$ cat config.mk
export PLATFORM = asap7
export DESIGN_NAME = pwm_multichannel
export DESIGN_NICKNAME = d
export VERILOG_FILES = /design/src/rtl/pwm_multichannel.sv
export SDC_FILE = /design/constraint.sdc
export NUM_CORES = 1
export LEC_CHECK = 0
export BUFFER_PORTS_ARGS = -buffer_cell BUFx3_ASAP7_75t_R
export CORE_UTILIZATION = 55
export CORNER = BC
export DETAILED_ROUTE_END_ITERATION = 12
export PLACE_DENSITY = 0.81
export SLEW_MARGIN = 20
export SYNTH_ARGS = -nofsm -noshare
export SYNTH_HDL_FRONTEND = slang
export SYNTH_SLANG_ARGS = --single-unit
$ cat constraint.sdc
# times in ps, capacitances in fF
create_clock -name clk_i -period 1030 [get_ports clk_i]
set_input_delay 51.5 -clock clk_i [delete_from_list [all_inputs] [get_ports clk_i]]
set_output_delay 51.5 -clock clk_i [all_outputs]
set_load 1 [all_outputs]
$ cat src/rtl/pwm_multichannel.sv
// pwm_multichannel: N-channel PWM with shared prescaler, boundary-latched
// duty registers, optional servo threshold mapping and phase staggering.
module pwm_multichannel #(
  parameter int WIDTH       = 8,
  parameter int CHANNELS    = 3,
  parameter int PRESCALE_W  = 24,
  parameter int SERVO_BASE  = 13,
  parameter int SERVO_SHIFT = 4,
  parameter int STAGGER     = 0,
  localparam int CW = (CHANNELS > 1) ? $clog2(CHANNELS) : 1
) (
  input  logic                  clk_i,
  input  logic                  rst_i,
  input  logic                  enable_i,
  input  logic                  mode_i,
  input  logic [PRESCALE_W-1:0] prescale_i,
  input  logic                  wr_en_i,
  input  logic [CW-1:0]         wr_ch_i,
  input  logic [WIDTH-1:0]      wr_duty_i,
  output logic [CHANNELS-1:0]   pwm_o,
  output logic                  period_o
);

  localparam logic [WIDTH-1:0] CMAX = '1;
  localparam logic [CW:0]      CH_N = (CW+1)'(CHANNELS);

  logic [PRESCALE_W-1:0] q_q, q_d;
  logic [WIDTH-1:0]      cnt_q, cnt_d;
  logic [WIDTH-1:0]      pend_q [CHANNELS];
  logic [WIDTH-1:0]      pend_d [CHANNELS];
  logic [WIDTH-1:0]      act_q  [CHANNELS];
  logic [WIDTH-1:0]      act_d  [CHANNELS];
  logic                  mode_q, mode_d;
  logic                  en_q;
  logic                  bnd_q, bnd_d;
  logic [CHANNELS-1:0]   pwm_q, pwm_d;
  logic                  per_q, per_d;

  logic tick;
  logic start;
  logic load;
  logic wr_ok;
  logic mode_eff;

  assign wr_ok    = wr_en_i && ({1'b0, wr_ch_i} < CH_N);
  assign tick     = enable_i && (q_q >= prescale_i);
  assign start    = enable_i && !en_q;
  assign load     = start || (tick && (cnt_q == CMAX));
  assign mode_eff = start ? mode_i : mode_q;

  always_comb begin
    q_d   = '0;
    cnt_d = '0;
    if (enable_i) begin
      q_d   = tick ? '0 : q_q + 1'b1;
      cnt_d = tick ? cnt_q + 1'b1 : cnt_q;
    end
    mode_d = load ? mode_i : mode_q;
    bnd_d  = tick && (cnt_q == CMAX);
    per_d  = enable_i && bnd_q;
    for (int k = 0; k < CHANNELS; k++) begin
      pend_d[k] = pend_q[k];
      if (wr_ok && (wr_ch_i == CW'(k)))
        pend_d[k] = wr_duty_i;
      // a write on the load cycle goes straight to active
      act_d[k] = load ? pend_d[k] : act_q[k];
    end
  end

  for (genvar k = 0; k < CHANNELS; k++) begin : g_ch
    localparam logic [WIDTH-1:0] OFF =
      WIDTH'(STAGGER * k * ((2 ** WIDTH) / CHANNELS));
    logic [WIDTH-1:0] duty;
    logic [WIDTH-1:0] ph;
    logic [WIDTH:0]   thr;

    assign duty = start ? act_d[k] : act_q[k];
    assign ph   = cnt_q + OFF;

    always_comb begin
      thr = {1'b0, duty};
      if (mode_eff)
        thr = (WIDTH+1)'(SERVO_BASE) + (WIDTH+1)'(duty >> SERVO_SHIFT);
    end

    assign pwm_d[k] = enable_i && ({1'b0, ph} < thr);
  end

  always_ff @(posedge clk_i) begin
    if (rst_i) begin
      q_q    <= '0;
      cnt_q  <= '0;
      mode_q <= 1'b0;
      en_q   <= 1'b0;
      bnd_q  <= 1'b0;
      pwm_q  <= '0;
      per_q  <= 1'b0;
      for (int k = 0; k < CHANNELS; k++) begin
        pend_q[k] <= '0;
        act_q[k]  <= '0;
      end
    end else begin
      q_q    <= q_d;
      cnt_q  <= cnt_d;
      mode_q <= mode_d;
      en_q   <= enable_i;
      bnd_q  <= bnd_d;
      pwm_q  <= pwm_d;
      per_q  <= per_d;
      for (int k = 0; k < CHANNELS; k++) begin
        pend_q[k] <= pend_d[k];
        act_q[k]  <= act_d[k];
      end
    end
  end

  assign pwm_o    = pwm_q;
  assign period_o = per_q;

endmodule

==> flow_summary.json, run 1 <==
{
  "status": "finished, final reports clean",
  "drv_slew": 0,
  "n_antenna_cell": 0,
  "start_kind": "flop",
  "core_um2": 136.7,
  "cts_setup_buffers": 0,
  "fillers": 693,
  "num_vias": 5578,
  "timing.rr.start": "en_q$_SDFF_PP0_",
  "worst_pin_slew_ps": 221.2,
  "critPathTopFamily": "simple AND/OR/NAND/NOR gates",
  "routed_wl_mm": 1.440,
  "synth_nets": 653,
  "path_class": "reg2reg",
  "hold_path_class": "in2reg",
  "fp.dieW_um": 13.83,
  "power.total_w": 0.0003019,
  "power_density_mw_per_mm2": 3642,
  "max_freq_mhz": 2360,
  "numClockSinks": 87,
  "yosysSeqAreaShare_pct": 32.98,
  "clk_pin_slew_ps": 21,
  "syn-cell-area_um2": 76.92,
  "cp.buffers_inverters": 0,
  "first_pass_iters": 4,
  "dpl_worst_slack_ps": 595.7,
  "synth_async_sr_flop_share_pct": 0,
  "cts_max_path_buffers": 2,
  "grtUsagem2_pct": 20.54,
  "die_area_um2": 191.2,
  "path_cells": "NAND2x1, NAND2x1, NAND2x1, OA211x2, OA21x2, MAJx2, MAJx2, MAJx2, OA211x2",
  "layout_setup_ws_ps": 606.2,
  "wire_per_inst_um": 2.000,
  "nNetsFinal": 668,
  "gp_congestion": 0.5463,
  "yosys.area.top_type": "DFFHQNx1",
  "crit_start": "en_q$_SDFF_PP0_",
  "num_io_pins": 43,
  "track_usage_pct": 9.276,
  "fin_setup_tns_ps": 0,
  "antenna_left": 0,
  "globalRoutem3Util_pct": 18.99,
  "tritoncts": "done",
  "dp_hpwl_mm": 1.052,
  "fp-row-count": 43,
  "root_buffer": "BUFx4",
  "fin_area_um2": 82.87,
  "grt_overflow_total": 0,
  "final_util_pct": 60.64,
  "htree_levels": 3,
  "initial_utilization_pct": 56.28,
  "cts-resized-gates": 0,
  "die_h_um": 13.83,
  "io_buffers": 42,
  "areaGrowthSynthToFinish_pct": 7.733,
  "finClkSkew_ps": 3.474,
  "ys_warn_count": 3,
  "synth_top_cells_by_count": "DFFHQNx1, AND3x1, NAND2x1, AO21x1, INVx1",
  "layout-drive-gt1-share_pct": 35.49,
  "cpMaxStageDelayCell": "NAND2x1",
  "hold_viol_final": 0,
  "total_leakage_power_nw": 54.61,
  "cp_max_fo": 37,
  "hp-start": "rst_i",
  "grt_busiest_layer": "M2",
  "max-cap-violations": 0,
  "drc": 0,
  "end_kind": "flop",
  "finalCritPeriodShare_pct": 41.14,
  "synth_cells": 614,
  "critPathMaxStageDelay_ps": 103,
  "synth.most_common_cell": "DFFHQNx1",
  "setup_viol": 0,
  "grt_pass1_vias": 5202,
  "worst_ep_arrival_time_ps": 465,
  "grt_max_degree": 44,
  "synth_area_leaders": "DFFHQNx1, AND3x1, NAND2x1",
  "placed_area_um2": 80.31,
  "maxSlewHeadroom_pct": 30.87,
  "fin_crit_ps": 423.8,
  "ys_types": 41,
  "avgSynthCellArea_um2": 0.1253,
  "synth_top_area_share_pct": 32.98,
  "rsz0062_at_grt": "no",
  "synth_ff_type": "DFFHQNx1",
  "use_m4_pct": 1.979,
  "crit_required_ps": 1071,
  "cts-buffers-inserted": 9,
  "vias_per_cell": 7.747,
  "vdd.ir_drop.worst_mv": 1.362,
  "synth-seq-cells": 87,
  "cts_hold_buf": 0,
  "insertion_delay_ps": 50,
  "grt_pass1_wl_mm": 2.346,
  "drt_iter0_drc": 179
}
==> final timing paths <==
check / endpoint / slack, ps / cells after the start
hold reg to reg: period_o$_SDFF_PP0_ / 31 / 1
hold / removal: pend_q[0][11]$_SDFF_PP0_ / 16 / 2
setup / recovery: pwm_o[2]$_SDFF_PP0_ / 606 / 9
setup reg to reg: pwm_o[2]$_SDFF_PP0_ / 606 / 9
==> per-stage QoR <==
stage / hold slack [ps] / instances
after floorplan: 32.57 / 614
after global placement: 33.20 / 704
after detailed placement: 33.08 / 704
after CTS: 14.90 / 720
after global routing: 13.96 / 720
final: 16.44 / 720
==> worst reg2reg max path: cells and delay by family (launching register included) <==
kind                     cells  stage delay, ps
adder cells (fa/ha/maj)      3              56
AO/OA/AOI/OAI                3              76
AND/OR/NAND/NOR              3             234
flip-flops                   1              51
==> cells in the final DEF (no fill, tap or decap), types with 3 or more instances in the layout <==
cell type	n
OA21x2	18
AOI21x1	8
AND5x1	5
DFFHQNx1	87
AOI221x1	3
BUFx4	9
AO32x1	5
AND2x2	36
OR4x1	14
NAND2x1	57
OA211x2	28
OAI21x1	14
INVx3	3
AND3x1	59
BUFx3	43
INVx1	43
XOR2x2	16
OR3x1	14
NOR2x1	25
OR5x1	5
AO21x1	49
AND4x1	8
OR4x2	4
MAJx2	10
OR2x2	20
AO31x2	5
XNOR2x2	12
OR3x4	4
OAI22x1	6
OA22x2	3
==> state kept, by name (all words and copies together) (netlist names), 3 cells and up <==
signal,flops
pwm_o,3
q_q,24
act_q,24
cnt_q,8
pend_q,24
==> routing by layer <==
metal  wire, µm  up-vias
M1            -     2193
M2          545     3031
M3          714      298
M4          123       56
M5           56        0
M6            0        0
M7            0        -
==> logic make-up (layout without fill, tap and decap cells) <==
group / after synthesis / after routing / synth area share [%]
buf+inv: 82 / 102 / 6.198
flops: 87 / 87 / 32.98
compound gates: 150 / 150 / 22.59
fa+ha+maj: 10 / 10 / 1.706
xor+xnor: 28 / 28 / 5.838
simple gates: 257 / 257 / 30.69
==> power breakdown <==
part / leakage [nW] / switching [W] / internal [W] / total (W)
clock: 2.07 / 0.0000484 / 0.0000556 / 0.000104
sequential: 14.3 / 0.00000272 / 0.000132 / 0.000134
combinational: 38.3 / 0.0000313 / 0.0000321 / 0.0000634
==> layout make-up <==
cell class / count / area [µm²] / share of cell area [%]
sequential: 87 / 25.37 / 30.61
clock inverter: 4 / 0.5395 / 0.6510
timing repair buffer: 43 / 3.762 / 4.539
inverter: 43 / 1.881 / 2.270
tap: 86 / 2.508 / 3.026
multi-input combinational: 445 / 46.79 / 56.46
clock buffer: 12 / 2.027 / 2.445
Power figures use the tool's default switching activity.
==> run 2, diff against run 1 <==
Settings changed: ABC_AREA set to 1, PLACE_DENSITY 0.81 to 0.83.
Clock period 1030 ps to 357 ps, I/O delays scaled along.
==> run 2 against run 1 <==
Against the previous run:
- global-route usage up 0.30 points
- sequential share of layout area fell by 4.7 points
- fmax rose by 44%
- worst hold slack worse by 14 ps
- largest cell class unchanged
==> flow_summary.json, run 2 <==
{
  "status": "finished, final reports clean",
  "grt_overflow_total": 0,
  "first_pass_iters": 4,
  "fin_setup_tns_ps": 0,
  "worst_pin_slew_ps": 116.7,
  "setup_viol": 0,
  "track_usage_pct": 9.572,
  "hp-start": "wr_ch_i[0]",
  "fillers": 830,
  "max_freq_mhz": 3398,
  "synth_nets": 820,
  "path_cells": "NOR2x1, NAND2x1, NOR2x1, AND3x1, NAND2x1, NOR2x1, INVx2, OAI21x1, BUFx6f, AND2x2, NOR2x1",
  "synth_top_area_share_pct": 28.26,
  "htree_levels": 3,
  "n_antenna_cell": 0,
  "routed_wl_mm": 1.603,
  "holdPathEnd": "pend_q[0][14]$_SDFF_PP0_",
  "start_kind": "flop",
  "critPathMaxStageDelay_ps": 61,
  "final_cell_mix": "NAND2x1, NOR2x1, INVx1, OAI21x1, DFFHQNx1",
  "cts_max_path_buffers": 2,
  "cpMaxStageDelayCell": "DFFHQNx1",
  "yosys.area.top_type": "DFFHQNx1",
  "path_class": "reg2reg",
  "power_density_mw_per_mm2": 8599,
  "die_area_um2": 218.3,
  "io_buffers": 42,
  "fin_crit_ps": 294.3,
  "cts-resized-gates": 0,
  "drv_slew": 0,
  "worst_ep_arrival_time_ps": 336,
  "fp.dieW_um": 14.78,
  "end_kind": "flop",
  "hold_path_class": "in2reg",
  "rr_worst_depth": 11,
  "fp-row-count": 47,
  "areaGrowthSynthToFinish_pct": 9.014,
  "synth_async_sr_flop_share_pct": 0,
  "synth-seq-cells": 87,
  "nNetsFinal": 869,
  "drt_iter0_drc": 58,
  "finalCritPeriodShare_pct": 82.44,
  "finClkSkew_ps": 3.849,
  "cts_hold_buf": 14,
  "grt_max_degree": 43,
  "path_common_cell": "NOR2x1",
  "numClockSinks": 87,
  "synth_area_leaders": "DFFHQNx1, OAI21x1, NAND2x1",
  "yosysSeqAreaShare_pct": 28.26,
  "wire_per_inst_um": 1.727,
  "final_util_pct": 60.51,
  "initial_utilization_pct": 55.51,
  "num_vias": 6268,
  "synth_top_cells_by_count": "NAND2x1, NOR2x1, INVx1, OAI21x1, DFFHQNx1",
  "final_common_cell": "NAND2x1",
  "synth_cells": 781,
  "tritoncts": "done",
  "seq_area_um2": 25.37,
  "synth_ff_type": "DFFHQNx1",
  "layout-drive-gt1-share_pct": 21.58,
  "grt_pass1_vias": 5932,
  "timing.rr.start": "cnt_q[0]$_SDFFE_PP0P_",
  "dp_hpwl_mm": 1.259,
  "num_io_pins": 43,
  "avgSynthCellArea_um2": 0.1149,
  "total_leakage_power_nw": 59.99,
  "r2r_setup_slack_ps": 63,
  "crit_required_ps": 398,
  "ys_warn_count": 3,
  "vdd.ir_drop.worst_mv": 2.784,
  "drc": 0,
  "hold_depth": 4,
  "grt_pass1_wl_mm": 2.667,
  "insertion_delay_ps": 51,
  "multi_input_area_um2": 57.77,
  "hold_viol_final": 0,
  "root_buffer": "BUFx4",
  "reg_top3": "act_q (24), pend_q (24), q_q (24)",
  "rsz0062_at_grt": "no",
  "maxSlewHeadroom_pct": 63.52,
  "cp_max_fo": 42,
  "die_h_um": 14.78,
  "clk_pin_slew_ps": 22,
  "syn-cell-area_um2": 89.77,
  "vias_per_cell": 6.754,
  "synth.most_common_cell": "NAND2x1",
  "gp_congestion": 0.5570,
  "max-cap-violations": 0,
  "antenna_left": 0,
  "core_um2": 161.7,
  "ys_types": 30,
  "cts-buffers-inserted": 9,
  "cts_setup_buffers": 0,
  "r2r_end": "act_q[0][6]$_SDFF_PP0_"
}
## run 2: kinds of logic (layout without fill, tap and decap cells)
| group | after synthesis | count (layout) | share of synthesized area, % |
|---|---|---|---|
| simple gates | 336 | 336 | 34.55 |
| xor+xnor | 12 | 12 | 2.144 |
| fa+ha+maj | 10 | 10 | 1.462 |
| buf+inv | 125 | 178 | 7.390 |
| compound gates | 211 | 211 | 26.20 |
| flops | 87 | 87 | 28.26 |
## run 2: final cells by class
type | instances | share of cell area, %
clock buffer | 9 | 0.9386
sequential | 87 | 25.92
clock inverter | 6 | 1.073
inverter | 99 | 4.619
timing repair buffer | 64 | 5.617
tap | 94 | 2.801
multi-input combinational | 569 | 59.03
## run 2: worst max-delay path by stage
stage | cells past startpoint | slack [ps] | startpoint | to
after floorplan | 10 | 106 | q_q[7]$_SDFF_PP0_ | act_q[0][16]$_SDFF_PP0_
after global placement | 11 | 77 | cnt_q[0]$_SDFFE_PP0P_ | act_q[0][12]$_SDFF_PP0_
after detailed placement | 11 | 73 | cnt_q[0]$_SDFFE_PP0P_ | act_q[0][12]$_SDFF_PP0_
after CTS | 11 | 72 | cnt_q[0]$_SDFFE_PP0P_ | act_q[0][6]$_SDFF_PP0_
after global routing | 11 | 50 | cnt_q[0]$_SDFFE_PP0P_ | act_q[0][6]$_SDFF_PP0_
final | 11 | 63 | cnt_q[0]$_SDFFE_PP0P_ | act_q[0][6]$_SDFF_PP0_
## run 2: where the power goes
| part | switching [W] | internal (W) |
|---|---|---|
| registers | 0.00000641 | 0.000381 |
| logic | 0.000142 | 0.0000893 |
| clock network | 0.000147 | 0.0000753 |
## run 2: metal layers
metal  routed length (µm)  part of all wire (%)  global-route usage, %
M3                    829                    52                  20.25
M7                      0                     0                      0
M2                    615                    38                  21.19
M6                      0                     0                      0
M4                    117                   7.3                  2.639
M5                     41                   2.6                  2.191
## run 2: critical path: cells and delay by family, from the launching register on
kind | cells | cell delay (ps)
DFF | 1 | 61
and+or+nand+nor | 8 | 148
AOI/OAI and AO/OA | 1 | 10
buffers and inverters | 2 | 47
## run 2: per-stage QoR
| stage | worst slack [ps] | cell area [µm²] | hold WS [ps] | power (W) | instances |
|---|---|---|---|---|---|
| 3_3_place_gp | 76.60 | 94.80 | 33.53 | 0.0006275 | 898 |
| 5_1_grt | 50.49 | 97.86 | 1.726 | 0.0008654 | 928 |
| 3_5_place_dp | 72.84 | 94.80 | 33.92 | 0.0006291 | 898 |
| 4_1_cts | 72.35 | 97.79 | 0.4750 | 0.0008436 | 927 |
| 6_report | 62.70 | 97.86 | 2.713 | 0.0008415 | 928 |
| 2_1_floorplan | 106.5 | 89.77 | 19.39 | 0.0005938 | 781 |
==> run 3, diff against run 2 <==
Settings changed: ABC_AREA 1 to 0, PLACE_DENSITY 0.83 to 0.81.
Clock period 357 ps to 306 ps, I/O delays scaled along.
==> run 3 against run 2 <==
Against the previous run:
- power up 14%
- clock power up 30%
- critical endpoint is now q_q[22]$_SDFF_PP0_
- die area down 12%
- fmax down 3.7%
- first-iteration DRC count rose to 2.8 times the previous value
- utilization up 2.5 points
- cell area down 12%
==> flow_summary.json, run 3 (same netlist as run 1, synthesis figures left out) <==
{
  "areaGrowthSynthToFinish_pct": 11.90,
  "wire_per_inst_um": 2.021,
  "maxSlewHeadroom_pct": 75.55,
  "final_common_cell": "DFFHQNx1",
  "p_seq_share_pct": 47.0,
  "dp_hpwl_mm": 1.141,
  "reg_top3": "act_q (24), pend_q (24), q_q (24)",
  "initial_utilization_pct": 56.28,
  "start_kind": "flop",
  "num_io_pins": 43,
  "final_cells": 765,
  "vias_per_cell": 7.699,
  "setup_viol": 0,
  "die_h_um": 13.83,
  "finClkSkew_ps": 3.451,
  "gp_congestion": 0.5743,
  "max-cap-violations": 0,
  "finalCritPeriodShare_pct": 99.86,
  "p_sw_w": 0.0002792,
  "worst_ep_arrival_time_ps": 348,
  "grt_max_degree": 44,
  "fin_crit_ps": 305.6,
  "drc": 0,
  "grt_pass1_vias": 5526,
  "worst_pin_slew_ps": 78.25,
  "p_int_w": 0.0006814,
  "total_leakage_power_nw": 59.47,
  "fp.dieW_um": 13.83,
  "timing.rr.start": "q_q[1]$_SDFF_PP0_",
  "tritoncts": "done",
  "grt_pass1_wl_mm": 2.507,
  "cts-buffers-inserted": 9,
  "fillers": 702,
  "num_vias": 5890,
  "dr_wl_m4_um": 150,
  "root_buffer": "BUFx4",
  "die_area_um2": 191.2,
  "top_layer": "M5",
  "n_antenna_cell": 0,
  "numClockSinks": 87,
  "end_kind": "flop",
  "power.total_w": 0.0009606,
  "nNetsFinal": 713,
  "hold_viol_final": 0,
  "drv_slew": 0,
  "swShare_pct": 29.06,
  "hp-start": "wr_en_i",
  "power_density_mw_per_mm2": 11160,
  "cp_max_fo": 6,
  "hold_path_class": "in2reg",
  "cts_max_path_buffers": 2,
  "max_freq_mhz": 3272,
  "wl_m2_um": 548,
  "insertion_delay_ps": 49,
  "grt_overflow_total": 0,
  "first_pass_iters": 3,
  "status": "finished, final reports clean",
  "fp-row-count": 43,
  "dp_cells": 735,
  "combPwrFrac_pct": 23.0,
  "p_clk_share_pct": 30.0,
  "dpl_worst_slack_ps": -8.185,
  "layout-drive-gt1-share_pct": 39.76,
  "path_class": "reg2reg",
  "crit_start": "q_q[1]$_SDFF_PP0_",
  "final_util_pct": 62.98,
  "routed_wl_mm": 1.546,
  "io_buffers": 42,
  "clk_pin_slew_ps": 20,
  "layout_setup_ws_ps": 0.4172,
  "vdd.ir_drop.worst_mv": 4.846,
  "route.m3.wl_um": 781,
  "rsz0062_at_grt": "yes",
  "track_usage_pct": 9.940,
  "htree_levels": 3,
  "crit_required_ps": 348,
  "drt_iter0_drc": 163,
  "antenna_left": 0,
  "core_um2": 136.7,
  "final_cell_mix": "DFFHQNx1, BUFx3, AND3x1, NAND2x1, AO21x1"
}
==> run 3: changes by cell type in the layout (fill, tap and decap cells not counted), moves of 28 or more <==
cell | before | now
INVx1 | 89 | 43
BUFx3 | 47 | 77
NAND2x1 | 113 | 57
AOI21x1 | 64 | 8
NOR2x1 | 103 | 25
OA211x2 | 0 | 28
OAI21x1 | 89 | 14
==> run 3: cell type report <==
cell class	count	area (µm²)	area share, %
inverters	43	1.881	2.185
clock inverters	5	0.4666	0.5420
clock buffers	11	1.385	1.609
repair buffers	88	7.684	8.926
flip-flops and latches	87	25.37	29.47
multi-input cells	445	46.79	54.35
well taps	86	2.508	2.913
==> run 3: worst paths after layout <==
| path | slack, ps | to | cells after the start |
|---|---|---|---|
| max | 0.4 | q_q[22]$_SDFF_PP0_ | 9 |
| min | 4 | pend_q[0][20]$_SDFF_PP0_ | 3 |
| max reg2reg | 0.4 | q_q[22]$_SDFF_PP0_ | 9 |
| min reg2reg | 33 | period_o$_SDFF_PP0_ | 1 |
==> run 3: metal layers <==
| layer | GRT usage [%] | vias to the layer above |
|---|---|---|
| M1 | - | 2283 |
| M2 | 22.15 | 3200 |
| M3 | 20.39 | 346 |
| M4 | 2.041 | 61 |
| M5 | 3.764 | 0 |
| M6 | 0 | 0 |
| M7 | 0 | - |
==> run 3: power groups by stage <==
stage | combinational [W] | sequential (W) | clock [W]
after detailed placement | 0.000216 | 0.000469 | 0
after global placement | 0.000213 | 0.000469 | 0
after CTS | 0.000219 | 0.000452 | 0.000288
after global routing | 0.000229 | 0.000452 | 0.000302
final | 0.000221 | 0.000452 | 0.000288
after floorplan | 0.000177 | 0.000469 | 0
==> run 3: stage by stage <==
step / instance area [µm²] / TNS [ps] / hold slack [ps]
global route: 86.08 / -12.05 / 0.9742
CTS: 85.99 / -9.833 / 1.010
floorplan: 76.92 / -137.4 / 30.51
finish: 86.08 / 0 / 3.725
global placement: 83.14 / -10.80 / 33.09
detailed placement: 83.14 / -16.16 / 33.45
==> run 3: timing repair <==
item	in CTS	in global routing
gates cloned	0	0
setup buffers	4	1
hold buffers	9	0
gates resized for setup	0	0
endpoints found under the hold margin	21	0
endpoints found under the setup margin	2	3
pin swaps	3	6
==> run 3: critical path: stages (launching register included) <==
cell      delay, ps
DFFHQNx1         41
OR5x1            37
OR3x2            27
OR4x2            29
OR3x2            26
OR4x2            30
OR4x2            35
OR5x1            33
XOR2x2           27
AND2x4           13
